File: src/rtl/mult_booth_if.sv
// Start/busy handshake bundle shared by the sequential multiply and divide units.
interface mult_booth_if #(
  parameter int WIDTH = 32
);
  logic                   start;
  logic                   is_signed;
  logic [WIDTH-1:0]       multiplicand;
  logic [WIDTH-1:0]       multiplier;
  logic                   busy;
  logic                   done;
  logic [2*WIDTH-1:0]     z;

  modport master (
    output start, is_signed, multiplicand, multiplier,
    input  busy, done, z
  );

  modport slave (
    input  start, is_signed, multiplicand, multiplier,
    output busy, done, z
  );
endinterface

File: src/rtl/mult_booth.sv
// Sequential radix-2 Booth multiplier: one Booth step per clock, WIDTH+1 steps per product.
module mult_booth #(
  parameter int WIDTH = 32
) (
  input  logic       clock,
  input  logic       reset,
  mult_booth_if.slave bus
);

  localparam int CNT_W = $clog2(WIDTH + 1);

  typedef enum logic {IDLE, RUN} state_t;

  state_t                   r_state;
  logic signed [WIDTH+1:0]  r_acc;
  logic        [WIDTH:0]    r_q;
  logic                     r_qm1;
  logic signed [WIDTH:0]    r_m;
  logic        [CNT_W-1:0]  r_cnt;
  logic                     r_busy;
  logic                     r_done;
  logic [2*WIDTH-1:0]       r_z;

  logic signed [WIDTH+1:0]  w_m_ext;
  logic signed [WIDTH+1:0]  w_sum;
  logic signed [WIDTH+1:0]  w_acc_nxt;
  logic        [WIDTH:0]    w_q_nxt;
  logic                     w_qm1_nxt;

  // Operands are widened by one bit so unsigned inputs run through the same signed datapath.
  function automatic logic signed [WIDTH:0] extend(input logic [WIDTH-1:0] v,
                                                   input logic sgn);
    return $signed({sgn & v[WIDTH-1], v});
  endfunction

  assign w_m_ext = {r_m[WIDTH], r_m};

  always_comb begin
    case ({r_q[0], r_qm1})
      2'b01:   w_sum = r_acc + w_m_ext;
      2'b10:   w_sum = r_acc - w_m_ext;
      default: w_sum = r_acc;
    endcase
    w_acc_nxt = w_sum >>> 1;
    w_q_nxt   = {w_sum[0], r_q[WIDTH:1]};
    w_qm1_nxt = r_q[0];
  end

  always_ff @(posedge clock) begin
    if (reset) begin
      r_state <= IDLE;
      r_acc   <= '0;
      r_q     <= '0;
      r_qm1   <= 1'b0;
      r_m     <= '0;
      r_cnt   <= '0;
      r_busy  <= 1'b0;
      r_done  <= 1'b0;
      r_z     <= '0;
    end else begin
      r_done <= 1'b0;
      case (r_state)
        IDLE: begin
          if (bus.start) begin
            r_m     <= extend(bus.multiplicand, bus.is_signed);
            r_q     <= extend(bus.multiplier, bus.is_signed);
            r_acc   <= '0;
            r_qm1   <= 1'b0;
            r_cnt   <= '0;
            r_busy  <= 1'b1;
            r_state <= RUN;
          end
        end
        RUN: begin
          r_acc <= w_acc_nxt;
          r_q   <= w_q_nxt;
          r_qm1 <= w_qm1_nxt;
          r_cnt <= r_cnt + CNT_W'(1);
          // Last step: the product is taken straight from the shifted values.
          if (r_cnt == CNT_W'(WIDTH)) begin
            r_z     <= {w_acc_nxt[WIDTH-2:0], w_q_nxt};
            r_done  <= 1'b1;
            r_busy  <= 1'b0;
            r_state <= IDLE;
          end
        end
        default: r_state <= IDLE;
      endcase
    end
  end

  assign bus.busy = r_busy;
  assign bus.done = r_done;
  assign bus.z    = r_z;

endmodule

File: src/flat_wrapper.sv
// flat-port wrapper written by rule: the top's interface ports become plain ports
module mult_booth_flat 
#(
  parameter int WIDTH = 32
)
  (clock, reset, bus_start, bus_is_signed, bus_multiplicand, bus_multiplier, bus_busy, bus_done, bus_z);
  mult_booth_if #(.WIDTH(WIDTH)) bus_i ();
  input  logic clock;
  input  logic reset;
  input wire logic [$bits(bus_i.start)-1:0] bus_start;
  input wire logic [$bits(bus_i.is_signed)-1:0] bus_is_signed;
  input wire logic [$bits(bus_i.multiplicand)-1:0] bus_multiplicand;
  input wire logic [$bits(bus_i.multiplier)-1:0] bus_multiplier;
  output wire logic [$bits(bus_i.busy)-1:0] bus_busy;
  output wire logic [$bits(bus_i.done)-1:0] bus_done;
  output wire logic [$bits(bus_i.z)-1:0] bus_z;
  assign bus_i.start = bus_start;
  assign bus_i.is_signed = bus_is_signed;
  assign bus_i.multiplicand = bus_multiplicand;
  assign bus_i.multiplier = bus_multiplier;
  assign bus_busy = bus_i.busy;
  assign bus_done = bus_i.done;
  assign bus_z = bus_i.z;
  mult_booth #(.WIDTH(WIDTH)) u_core (.clock(clock), .reset(reset), .bus(bus_i));
endmodule
File: config.mk
export PLATFORM = ihp-sg13g2
export DESIGN_NAME = mult_booth_flat
export DESIGN_NICKNAME = d
export VERILOG_FILES = /design/src/rtl/mult_booth_if.sv /design/src/rtl/mult_booth.sv /design/src/flat_wrapper.sv
export SDC_FILE = /design/constraint.sdc
export NUM_CORES = 1
export LEC_CHECK = 0
export BUFFER_PORTS_ARGS = -buffer_cell sg13g2_buf_2
export CORE_MARGIN = 35
export CORE_UTILIZATION = 50
export DETAILED_ROUTE_END_ITERATION = 8
export PLACE_DENSITY = 0.8
export SETUP_SLACK_MARGIN = 0.1
export SKIP_CTS_REPAIR_TIMING = 1
export SYNTH_ARGS = -nofsm -noshare
export SYNTH_HDL_FRONTEND = slang
export SYNTH_SLANG_ARGS = --single-unit
File: constraint.sdc
create_clock -name clock -period 4.3 [get_ports clock]
set_input_delay 0.215 -clock clock [delete_from_list [all_inputs] [get_ports clock]]
set_output_delay 0.215 -clock clock [all_outputs]
set_load 0.02 [all_outputs]
==> impl_metrics.json, run 1 <==
{
  "path_depth": 18,
  "ant_nets": 0,
  "diodes": 0,
  "min_path_cells": 3,
  "min_from": "bus_multiplicand[0]",
  "synth_top_area_cell": "dfrbpq_1",
  "place_area_sq_mm": 0.0242,
  "dr_wl_metal3_mm": 21.1,
  "crit_path_max_fanout": 7,
  "fin_skew_ps": 25.6,
  "synth_cell_types": 34,
  "num_io_pins": 134,
  "wl_per_cell_um": 24.8,
  "critical_path.cell_chain": "nor4_2 > nand4_1 > nor4_2 > nor2b_1 > o21ai_1 > a221oi_1 > and3_1 > o21ai_1 > a22oi_1 > nand3b_1 > nand4_1 > nor3_1 > a21oi_1 > xnor2_1 > nand2_1 > xnor2_1 > a21oi_1 > nor2_1",
  "setup_viol": 0,
  "p_per_area_mw_per_mm2": 173,
  "arrival_ps": 3820,
  "p_leak_nw": 1170,
  "place_congestion": 0.536,
  "drv_fanout": 1,
  "slew_headroom_pct": 82.5,
  "status": "finished, violations left",
  "grt_pass1_wl_mm": 77.5,
  "cts_buffers": 49,
  "vias_per_cell": 6.00,
  "area_delta_synth_final_pct": 19.0,
  "cp.required_ps": 4560,
  "synth_area_sq_mm": 0.0218,
  "synth_top_area_share_pct": 38.8,
  "wl_metal2_mm": 25.4,
  "dp_hpwl_mm": 39.6,
  "yosysWarnings": 1,
  "slowest_stage": "nand4_1",
  "wl_metal4_mm": 3.00,
  "seq_area_frac_synth_pct": 38.8,
  "path_buf_inv": 0,
  "cts_buffer_depth": 3,
  "taps": 0,
  "fin_nets": 2052,
  "place_ws_ps": 831,
  "drc": 0,
  "initial_core_util_pct": 51.3,
  "fp.dieW_um": 279,
  "max_cap_viol_count": 0,
  "first_iter_violations": 855,
  "htree_num_levels": 5,
  "crit_path_end_kind": "flop",
  "p_total_mw": 4.49,
  "die_height_um": 279,
  "violations": "fanout limit",
  "dr_total_vias": 12000,
  "clk_pin_slew_ps": 30,
  "hold_violations": 0,
  "reg2reg_from": "u_core.r_m[0]",
  "clock_latency_ps": 380,
  "worstMarginPinSlew_ps": 438,
  "port_buffers": 133,
  "grt_max_degree": 17,
  "drv_slew": 0,
  "fillerInstances": 2297,
  "crit_path_max_incr_delay_ps": 450,
  "hold_path_class": "input port to flop",
  "drt_first_pass_iters": 5,
  "finalCriticalPeriod_ps": 3560,
  "core-area_sq_mm": 0.0426,
  "criticalPathCategory": "flop to flop",
  "syn_avg_cell_area_sq_um": 13.5,
  "reg2reg_slack_ps": 740,
  "dieArea_sq_mm": 0.0779,
  "grt_pass1_vias": 11600,
  "root_buffer": "buf_8",
  "num_rows": 54,
  "fmax_mhz": 281,
  "synthTopCellsByArea": "dfrbpq_1 (39%), nand2_1 (11%), a21oi_1 (9.2%)",
  "overflow": 0,
  "critPathLaunchType": "flop",
  "setup_ws_ps": 740,
  "fin_crit_sh_pct": 82.8,
  "stdcell_area_sq_mm": 0.0260,
  "grt_usage_pct": 8.31,
  "drive_above_1_share_pct": 9.72,
  "reg2reg_to": "u_core.r_acc[28]",
  "cts_tree": "built",
  "crit_path_end": "u_core.r_acc[28]",
  "cp_top_family": "simple AND/OR/NAND/NOR gates",
  "syn-instance-count": 1620,
  "clock_sinks": 173,
  "ir_drop_mv": 4.62,
  "synth-seq-cells": 173,
  "fin_setup_tns_ps": 0,
  "reg2regPathDepth": 18,
  "critPathLaunch": "u_core.r_m[0]",
  "ys.flop_type": "dfrbpq_1",
  "rsz0062_at_grt": "no",
  "antenna_found_initial": 0,
  "routed_wl_mm": 49.6
}
-- synthesized netlist by cell type (18+ instances only) --
cell	count
buf_1	138
nand2_1	326
xnor2_1	91
o21ai_1	115
and3_1	21
a22oi_1	29
mux2_1	37
inv_1	40
nor2_1	132
nor3_1	50
xor2_1	18
nor2b_1	20
a21oi_1	221
dfrbpq_1	173
and2_1	25
nand3_1	53
-- worst min path at each step --
stage and end:
2_1_floorplan u_core.r_cnt[5], 3_3_place_gp u_core.bus.z[28], 3_5_place_dp u_core.bus.z[23], 4_1_cts u_core.r_m[20], 5_1_grt u_core.r_m[0], 6_report u_core.r_m[0]
-- kinds of logic (layout without fill, tap and decap cells) --
family,Yosys count,in the layout,synth area share (%)
simple gates,705,705,26.8
compound gates,399,399,17.5
buf+inv,196,399,6.54
flops,173,173,38.8
xor+xnor,109,109,7.24
mux,37,37,3.07
other cells,1,173,0.0332
-- placed cells by master (no fill, tap or decap), drive strengths merged --
cell,netlist,routed
or2,16,16
xnor2,91,91
and3,21,21
nand3,53,53
tiehi,1,173
dlygate4sd3,0,15
or4,2,2
buf,156,331
inv,40,53
nor2,132,132
nand4,10,10
dfrbpq,173,173
xor2,18,18
nand3b,7,7
nor4,13,13
nor3,51,51
a21oi,224,224
nand2,327,327
nand2b,16,16
a221oi,15,15
o21ai,115,115
a22oi,29,29
and4,4,4
and2,25,25
or3,8,8
a21o,16,16
nor2b,20,20
mux2,37,37
-- where the power goes --
group	total (mW)	switching (mW)	internal [mW]
logic	0.552	0.340	0.212
registers	2.27	0.0323	2.23
clock network	1.67	0.557	1.11
-- final cells by class --
type / count / area (sq um) / share of cell area, %
clock buffer: 49 / 1500 / 5.79
clock inverter: 13 / 70.8 / 0.272
inverter: 40 / 218 / 0.838
multi-input combinational: 1250 / 11900 / 45.9
sequential: 173 / 8480 / 32.6
tie: 173 / 1260 / 4.83
timing repair buffer: 297 / 2530 / 9.74
-- routing by layer --
| metal | vias up | GRT usage (%) | share of wire [%] |
|---|---|---|---|
| Metal1 | 6135 | - | - |
| Metal2 | 5320 | 21.1 | 51 |
| Metal3 | 503 | 12.8 | 43 |
| Metal4 | 7 | 0.209 | 6.0 |
| Metal5 | - | 0 | 0.050 |
-- registers in the layout, summed over array words and instances, names as in the netlist, 6 cells and up --
register	count
u_core.bus.z	64
u_core.r_m	33
u_core.r_acc	33
u_core.r_cnt	6
u_core.r_q	33
-- worst min-delay path: stages --
cell and delay, ps:
buf_2 60, nand2_1 30, a21oi_1 50
-- through the flow --
stage               utilization (%)  cells  hold WS (ps)
detailed placement             56.7   1918           286
global route                   61.0   1995          2.96
finish                         61.0   1995          18.4
floorplan                         -   1792           277
CTS                            60.4   1980         -11.5
global placement               56.7   1918           281
No activity file was read; power rests on OpenSTA's default activity.
==> inputs of run 2 (changes only) <==
- ABC_AREA: unset -> 1
- PLACE_DENSITY: 0.8 -> 0.82
- clock period: 4.3 -> 3.55 ns (I/O delays scaled with it)
==> run 2 against run 1 <==
  * The flow still finishes with violations (fanout limit)
  * Routed wire length down 22%
  * First-iteration DRC count down 48%
  * Flip-flop and latch count unchanged
  * Critical path type unchanged
  * Critical endpoint is now u_core.r_acc[30]
  * Largest cell class is now flip-flops and latches
  * Largest power group unchanged
  * Highest routed layer is now Metal4
==> impl_metrics.json, run 2 <==
{
  "synthMuxAreaShare_pct": 0,
  "taps": 0,
  "status": "finished, violations left",
  "crit_path_end_kind": "flop",
  "fmax_mhz": 286,
  "first_iter_violations": 441,
  "yosysMostFrequentCell": "nand2_1",
  "yosysWarnings": 1,
  "core-area_sq_mm": 0.0338,
  "crit_path_max_fanout": 4,
  "place_congestion": 0.548,
  "setup_viol": 0,
  "slew_headroom_pct": 83.2,
  "num_io_pins": 134,
  "synth_comb_area_leader": "simple AND/OR/NAND/NOR gates",
  "synth_top_area_cell": "dfrbpq_1",
  "drt_first_pass_iters": 5,
  "synth_cell_types": 33,
  "clock_latency_ps": 370,
  "synth_compound_area_share_pct": 15.9,
  "vias_per_cell": 5.41,
  "drv_fanout": 1,
  "ant_nets": 0,
  "cts_buffers": 49,
  "drive_above_1_share_pct": 15.7,
  "dp_cells": 1564,
  "syn_avg_cell_area_sq_um": 14.0,
  "port_buffers": 133,
  "max_cap_viol_count": 0,
  "cts_tree": "built",
  "overflow": 0,
  "rsz0062_at_grt": "yes",
  "final_cells": 1682,
  "hold_path_class": "input port to flop",
  "routed_wl_mm": 38.6,
  "largest_register_ffs": 64,
  "grt_usage_pct": 7.34,
  "slowest_stage": "dfrbpq_2",
  "hold_violations": 0,
  "violations": "fanout limit",
  "hold_slack_ps": 23.3,
  "syn-instance-count": 1242,
  "dieArea_sq_mm": 0.0659,
  "p_leak_nw": 847,
  "synth_area_sq_mm": 0.0174,
  "final_cell_mix": "nand2_1 (246), tiehi (173), dfrbpq_1 (171)",
  "ys.flop_type": "dfrbpq_1",
  "synth_common_cells": "nand2_1 (266), dfrbpq_1 (173), inv_1 (148), o21ai_1 (128), a21oi_1 (118)",
  "synth_xor_xnor_area_share_pct": 4.25,
  "criticalPathCategory": "flop to flop",
  "area_delta_synth_final_pct": 27.8,
  "clock_sinks": 173,
  "place_area_sq_mm": 0.0200,
  "p_per_area_mw_per_mm2": 235,
  "worstMarginPinSlew_ps": 420,
  "synth_top_area_share_pct": 48.7,
  "num_rows": 48,
  "synthTopCellsByArea": "dfrbpq_1 (49%), nand2_1 (11%), o21ai_1 (6.7%)",
  "initial_core_util_pct": 51.5,
  "antenna_found_initial": 0,
  "dr_total_vias": 9094,
  "p_total_mw": 5.23,
  "die_height_um": 257,
  "grt_pass1_wl_mm": 57.2,
  "root_buffer": "buf_8",
  "synthSimpleGateAreaFrac_pct": 23.8,
  "diodes": 0,
  "htree_num_levels": 5,
  "cts_buffer_depth": 3,
  "drc": 0,
  "crit_path_max_incr_delay_ps": 190,
  "clk_pin_slew_ps": 30,
  "fin_skew_ps": 5.89,
  "fp.dieW_um": 257,
  "fillerInstances": 1723,
  "seq_area_frac_synth_pct": 48.7,
  "critPathLaunchType": "flop",
  "cp.required_ps": 3790,
  "synth-seq-cells": 173,
  "fin_crit_sh_pct": 98.6,
  "drv_slew": 0,
  "stdcell_area_sq_mm": 0.0222,
  "ir_drop_mv": 3.64,
  "grt_max_degree": 17,
  "layout_commonest_cell": "nand2_1",
  "wl_per_cell_um": 22.9,
  "place_ws_ps": 52.6,
  "grt_pass1_vias": 8904,
  "crit_path_frequent_cell": "nor2_2",
  "finalCriticalPeriod_ps": 3500,
  "setup_ws_ps": 50.4,
  "fin_nets": 1739,
  "arrival_ps": 3740,
  "dp_hpwl_mm": 29.7
}
## run 2: path summary, 6_finish.rpt
| check | from | end | slack, ps | cells past startpoint |
|---|---|---|---|---|
| max | u_core.r_m[0] | u_core.r_acc[30] | 50 | 31 |
| min | bus_multiplier[24] | u_core.r_q[24] | 20 | 3 |
| max reg2reg | u_core.r_m[0] | u_core.r_acc[30] | 50 | 31 |
| min reg2reg | u_core.bus.z[2] | u_core.bus.z[2] | 290 | 2 |
## run 2: kinds of logic after synthesis
| group | count (synthesis) |
|---|---|
| and+or+nand+nor | 517 |
| AOI/OAI and AO/OA | 288 |
| buffers and inverters | 212 |
| DFF | 173 |
| xor gates and xnor gates | 51 |
| other | 1 |
## run 2: stage by stage
| step | TNS, ps | util (%) |
|---|---|---|
| 2_1_floorplan | 0 | - |
| 3_3_place_gp | 0 | 59.2 |
| 3_5_place_dp | 0 | 59.2 |
| 4_1_cts | -28.3 | 63.8 |
| 5_1_grt | -2390 | 65.8 |
| 6_report | 0 | 65.8 |
## run 2: area by class of cell
| type | count | area [sq um] | area share, % |
|---|---|---|---|
| clock buffer | 49 | 1500 | 6.76 |
| clock inverter | 13 | 70.8 | 0.318 |
| inverter | 149 | 818 | 3.68 |
| multi-input combinational | 856 | 7820 | 35.2 |
| sequential | 173 | 8480 | 38.1 |
| tie | 173 | 1260 | 5.64 |
| timing repair buffer | 269 | 2300 | 10.3 |
## run 2: power by group
| group | switching [mW] | internal, mW |
|---|---|---|
| sequential | 0.0266 | 2.71 |
| clock | 0.650 | 1.35 |
| combinational | 0.313 | 0.182 |
| total | 0.990 | 4.24 |
## run 2: layer usage
metal / wire length, um / up-vias / global-route usage, %
Metal5: 0 / - / 0
Metal4: 1500 / 0 / 0.137
Metal3: 17000 / 226 / 12.0
Metal2: 20100 / 4021 / 17.7
Metal1: - / 4847 / -
## run 2: critical path: cells and delay by family, from the launching register on
kind / cells / cell delay (ps)
and+or+nand+nor: 26 / 2680
AOI/OAI and AO/OA: 2 / 230
DFF: 1 / 190
buffers and inverters: 2 / 140
xor gates and xnor gates: 1 / 140
==> inputs of run 3 (changes only) <==
- CTS_CLUSTER_SIZE: unset -> 4
- GPL_ROUTABILITY_DRIVEN: unset -> 0
- RECOVER_POWER: unset -> 25
==> run 3 against run 2 <==
  * Cell count is the same
  * Critical path type unchanged
  * Sequential share of layout area grew 0.18 points
  * Combinational power about the same
  * The run still ends with fanout limit unresolved
  * Highest routed layer is now Metal5
  * Clock power is essentially flat
  * First-iteration DRC count decreased by 9.5%
  * Worst setup slack improved by 4.5 ps
==> impl_metrics.json, run 3 (synthesized netlist as in run 2, its figures left out) <==
{
  "status": "finished, violations left",
  "violations": "fanout limit",
  "core-area_sq_mm": 0.0338,
  "routed_wl_mm": 38.5,
  "root_buffer": "buf_8",
  "cts_tree": "built",
  "p_total_mw": 5.23,
  "dr_total_vias": 9131,
  "hold_violations": 0,
  "crit_path_max_incr_delay_ps": 190,
  "largest_register_ffs": 64,
  "crit_path_end": "u_core.r_acc[31]",
  "busiest_layer": "Metal2",
  "ant_nets": 0,
  "clock_latency_ps": 370,
  "num_io_pins": 134,
  "ir_drop_mv": 3.02,
  "grt_usage_pct": 7.34,
  "fin_skew_ps": 5.85,
  "grt_use_metal2_pct": 17.7,
  "drv_slew": 0,
  "cp.required_ps": 3790,
  "critPathLaunch": "u_core.r_m[0]",
  "num_rows": 48,
  "setup_viol": 0,
  "metal4_usage_pct": 0.137,
  "drive_above_1_share_pct": 12.3,
  "port_buffers": 133,
  "p_per_area_mw_per_mm2": 236,
  "drt_first_pass_iters": 5,
  "dp_hpwl_mm": 29.7,
  "reg2reg_slack_ps": 50,
  "criticalPathCategory": "flop to flop",
  "setup_ws_ps": 54.9,
  "reg2reg_from": "u_core.r_m[0]",
  "critPathLaunchType": "flop",
  "reg2reg_to": "u_core.r_acc[31]",
  "drv_fanout": 1,
  "p_leak_nw": 844,
  "crit_path_max_fanout": 4,
  "rsz0062_at_grt": "yes",
  "arrival_ps": 3740,
  "hold_path_class": "input port to flop",
  "cts_buffers": 49,
  "fp.dieW_um": 257,
  "antenna_found_initial": 0,
  "diodes": 0,
  "grt_pass1_wl_mm": 57.2,
  "overflow": 0,
  "layout_commonest_cell": "nand2_1",
  "fin_crit_sh_pct": 98.5,
  "fin_nets": 1739,
  "cts_buffer_depth": 3,
  "grt_pass1_vias": 8904,
  "final_cell_mix": "nand2_1 (246), buf_1 (179), tiehi (173)",
  "dieArea_sq_mm": 0.0659,
  "drc": 0,
  "wl_per_cell_um": 22.9,
  "clk_pin_slew_ps": 30,
  "slowest_stage": "dfrbpq_2",
  "place_ws_ps": 52.6,
  "metal3_usage_pct": 12.0,
  "clock_sinks": 173,
  "max_cap_viol_count": 0,
  "grt_max_degree": 17,
  "fmax_mhz": 286,
  "crit_path_frequent_cell": "nand2_2",
  "area_delta_synth_final_pct": 27.2,
  "first_iter_violations": 399,
  "finalCriticalPeriod_ps": 3500,
  "htree_num_levels": 5,
  "vias_per_cell": 5.43,
  "initial_core_util_pct": 51.5,
  "crit_path_end_kind": "flop",
  "taps": 0,
  "dp_cells": 1564,
  "final_cells": 1682,
  "worstMarginPinSlew_ps": 416,
  "reg2regPathDepth": 36,
  "die_height_um": 257,
  "slew_headroom_pct": 83.4
}
run 3: cell type report:
class | instances | area (sq um)
repair buffers | 269 | 2190
multi-input cells | 856 | 7820
clock buffers | 49 | 1500
flip-flops and latches | 173 | 8480
clock inverters | 13 | 70.8
fillers | 1754 | 11600
inverters | 149 | 818
tie cells | 173 | 1260
run 3: worst min path at each step:
stage	start	slack, ps	to	depth (start not counted)
detailed placement	u_core.bus.z[42]	280	u_core.bus.z[42]	2
CTS	reset	-50	u_core.r_acc[2]	2
finish	bus_multiplier[24]	20	u_core.r_q[24]	3
floorplan	bus_is_signed	280	u_core.r_m[32]	2
global placement	u_core.bus.z[1]	280	u_core.bus.z[1]	2
global route	bus_multiplier[24]	3	u_core.r_q[24]	3
run 3: through the flow:
stage | hold slack [ps] | cell area (sq um) | setup TNS [ps] | utilization (%)
after CTS | -52.7 | 21600 | -28.3 | 63.8
after floorplan | 277 | 18700 | 0 | -
after global routing | 2.54 | 22100 | -2390 | 65.5
final | 23.1 | 22100 | 0 | 65.5
after global placement | 277 | 20000 | 0 | 59.2
after detailed placement | 281 | 20000 | 0 | 59.2
run 3: critical path: cells and delay by family (launching register included):
kind / cells / cell delay (ps)
XOR/XNOR: 1 / 150
flip-flops: 1 / 190
AND/OR/NAND/NOR: 30 / 2620
AO/OA/AOI/OAI: 2 / 150
buffers and inverters: 3 / 220
run 3: per-layer routing:
metal | vias up | wire length, um
Metal1 | 4846 | -
Metal2 | 4032 | 19900
Metal3 | 246 | 16900
Metal4 | 7 | 1630
Metal5 | - | 49
run 3: where the power goes:
part,internal [mW],switching [mW]
logic,0.182,0.313
registers,2.71,0.0265
clock network,1.35,0.650
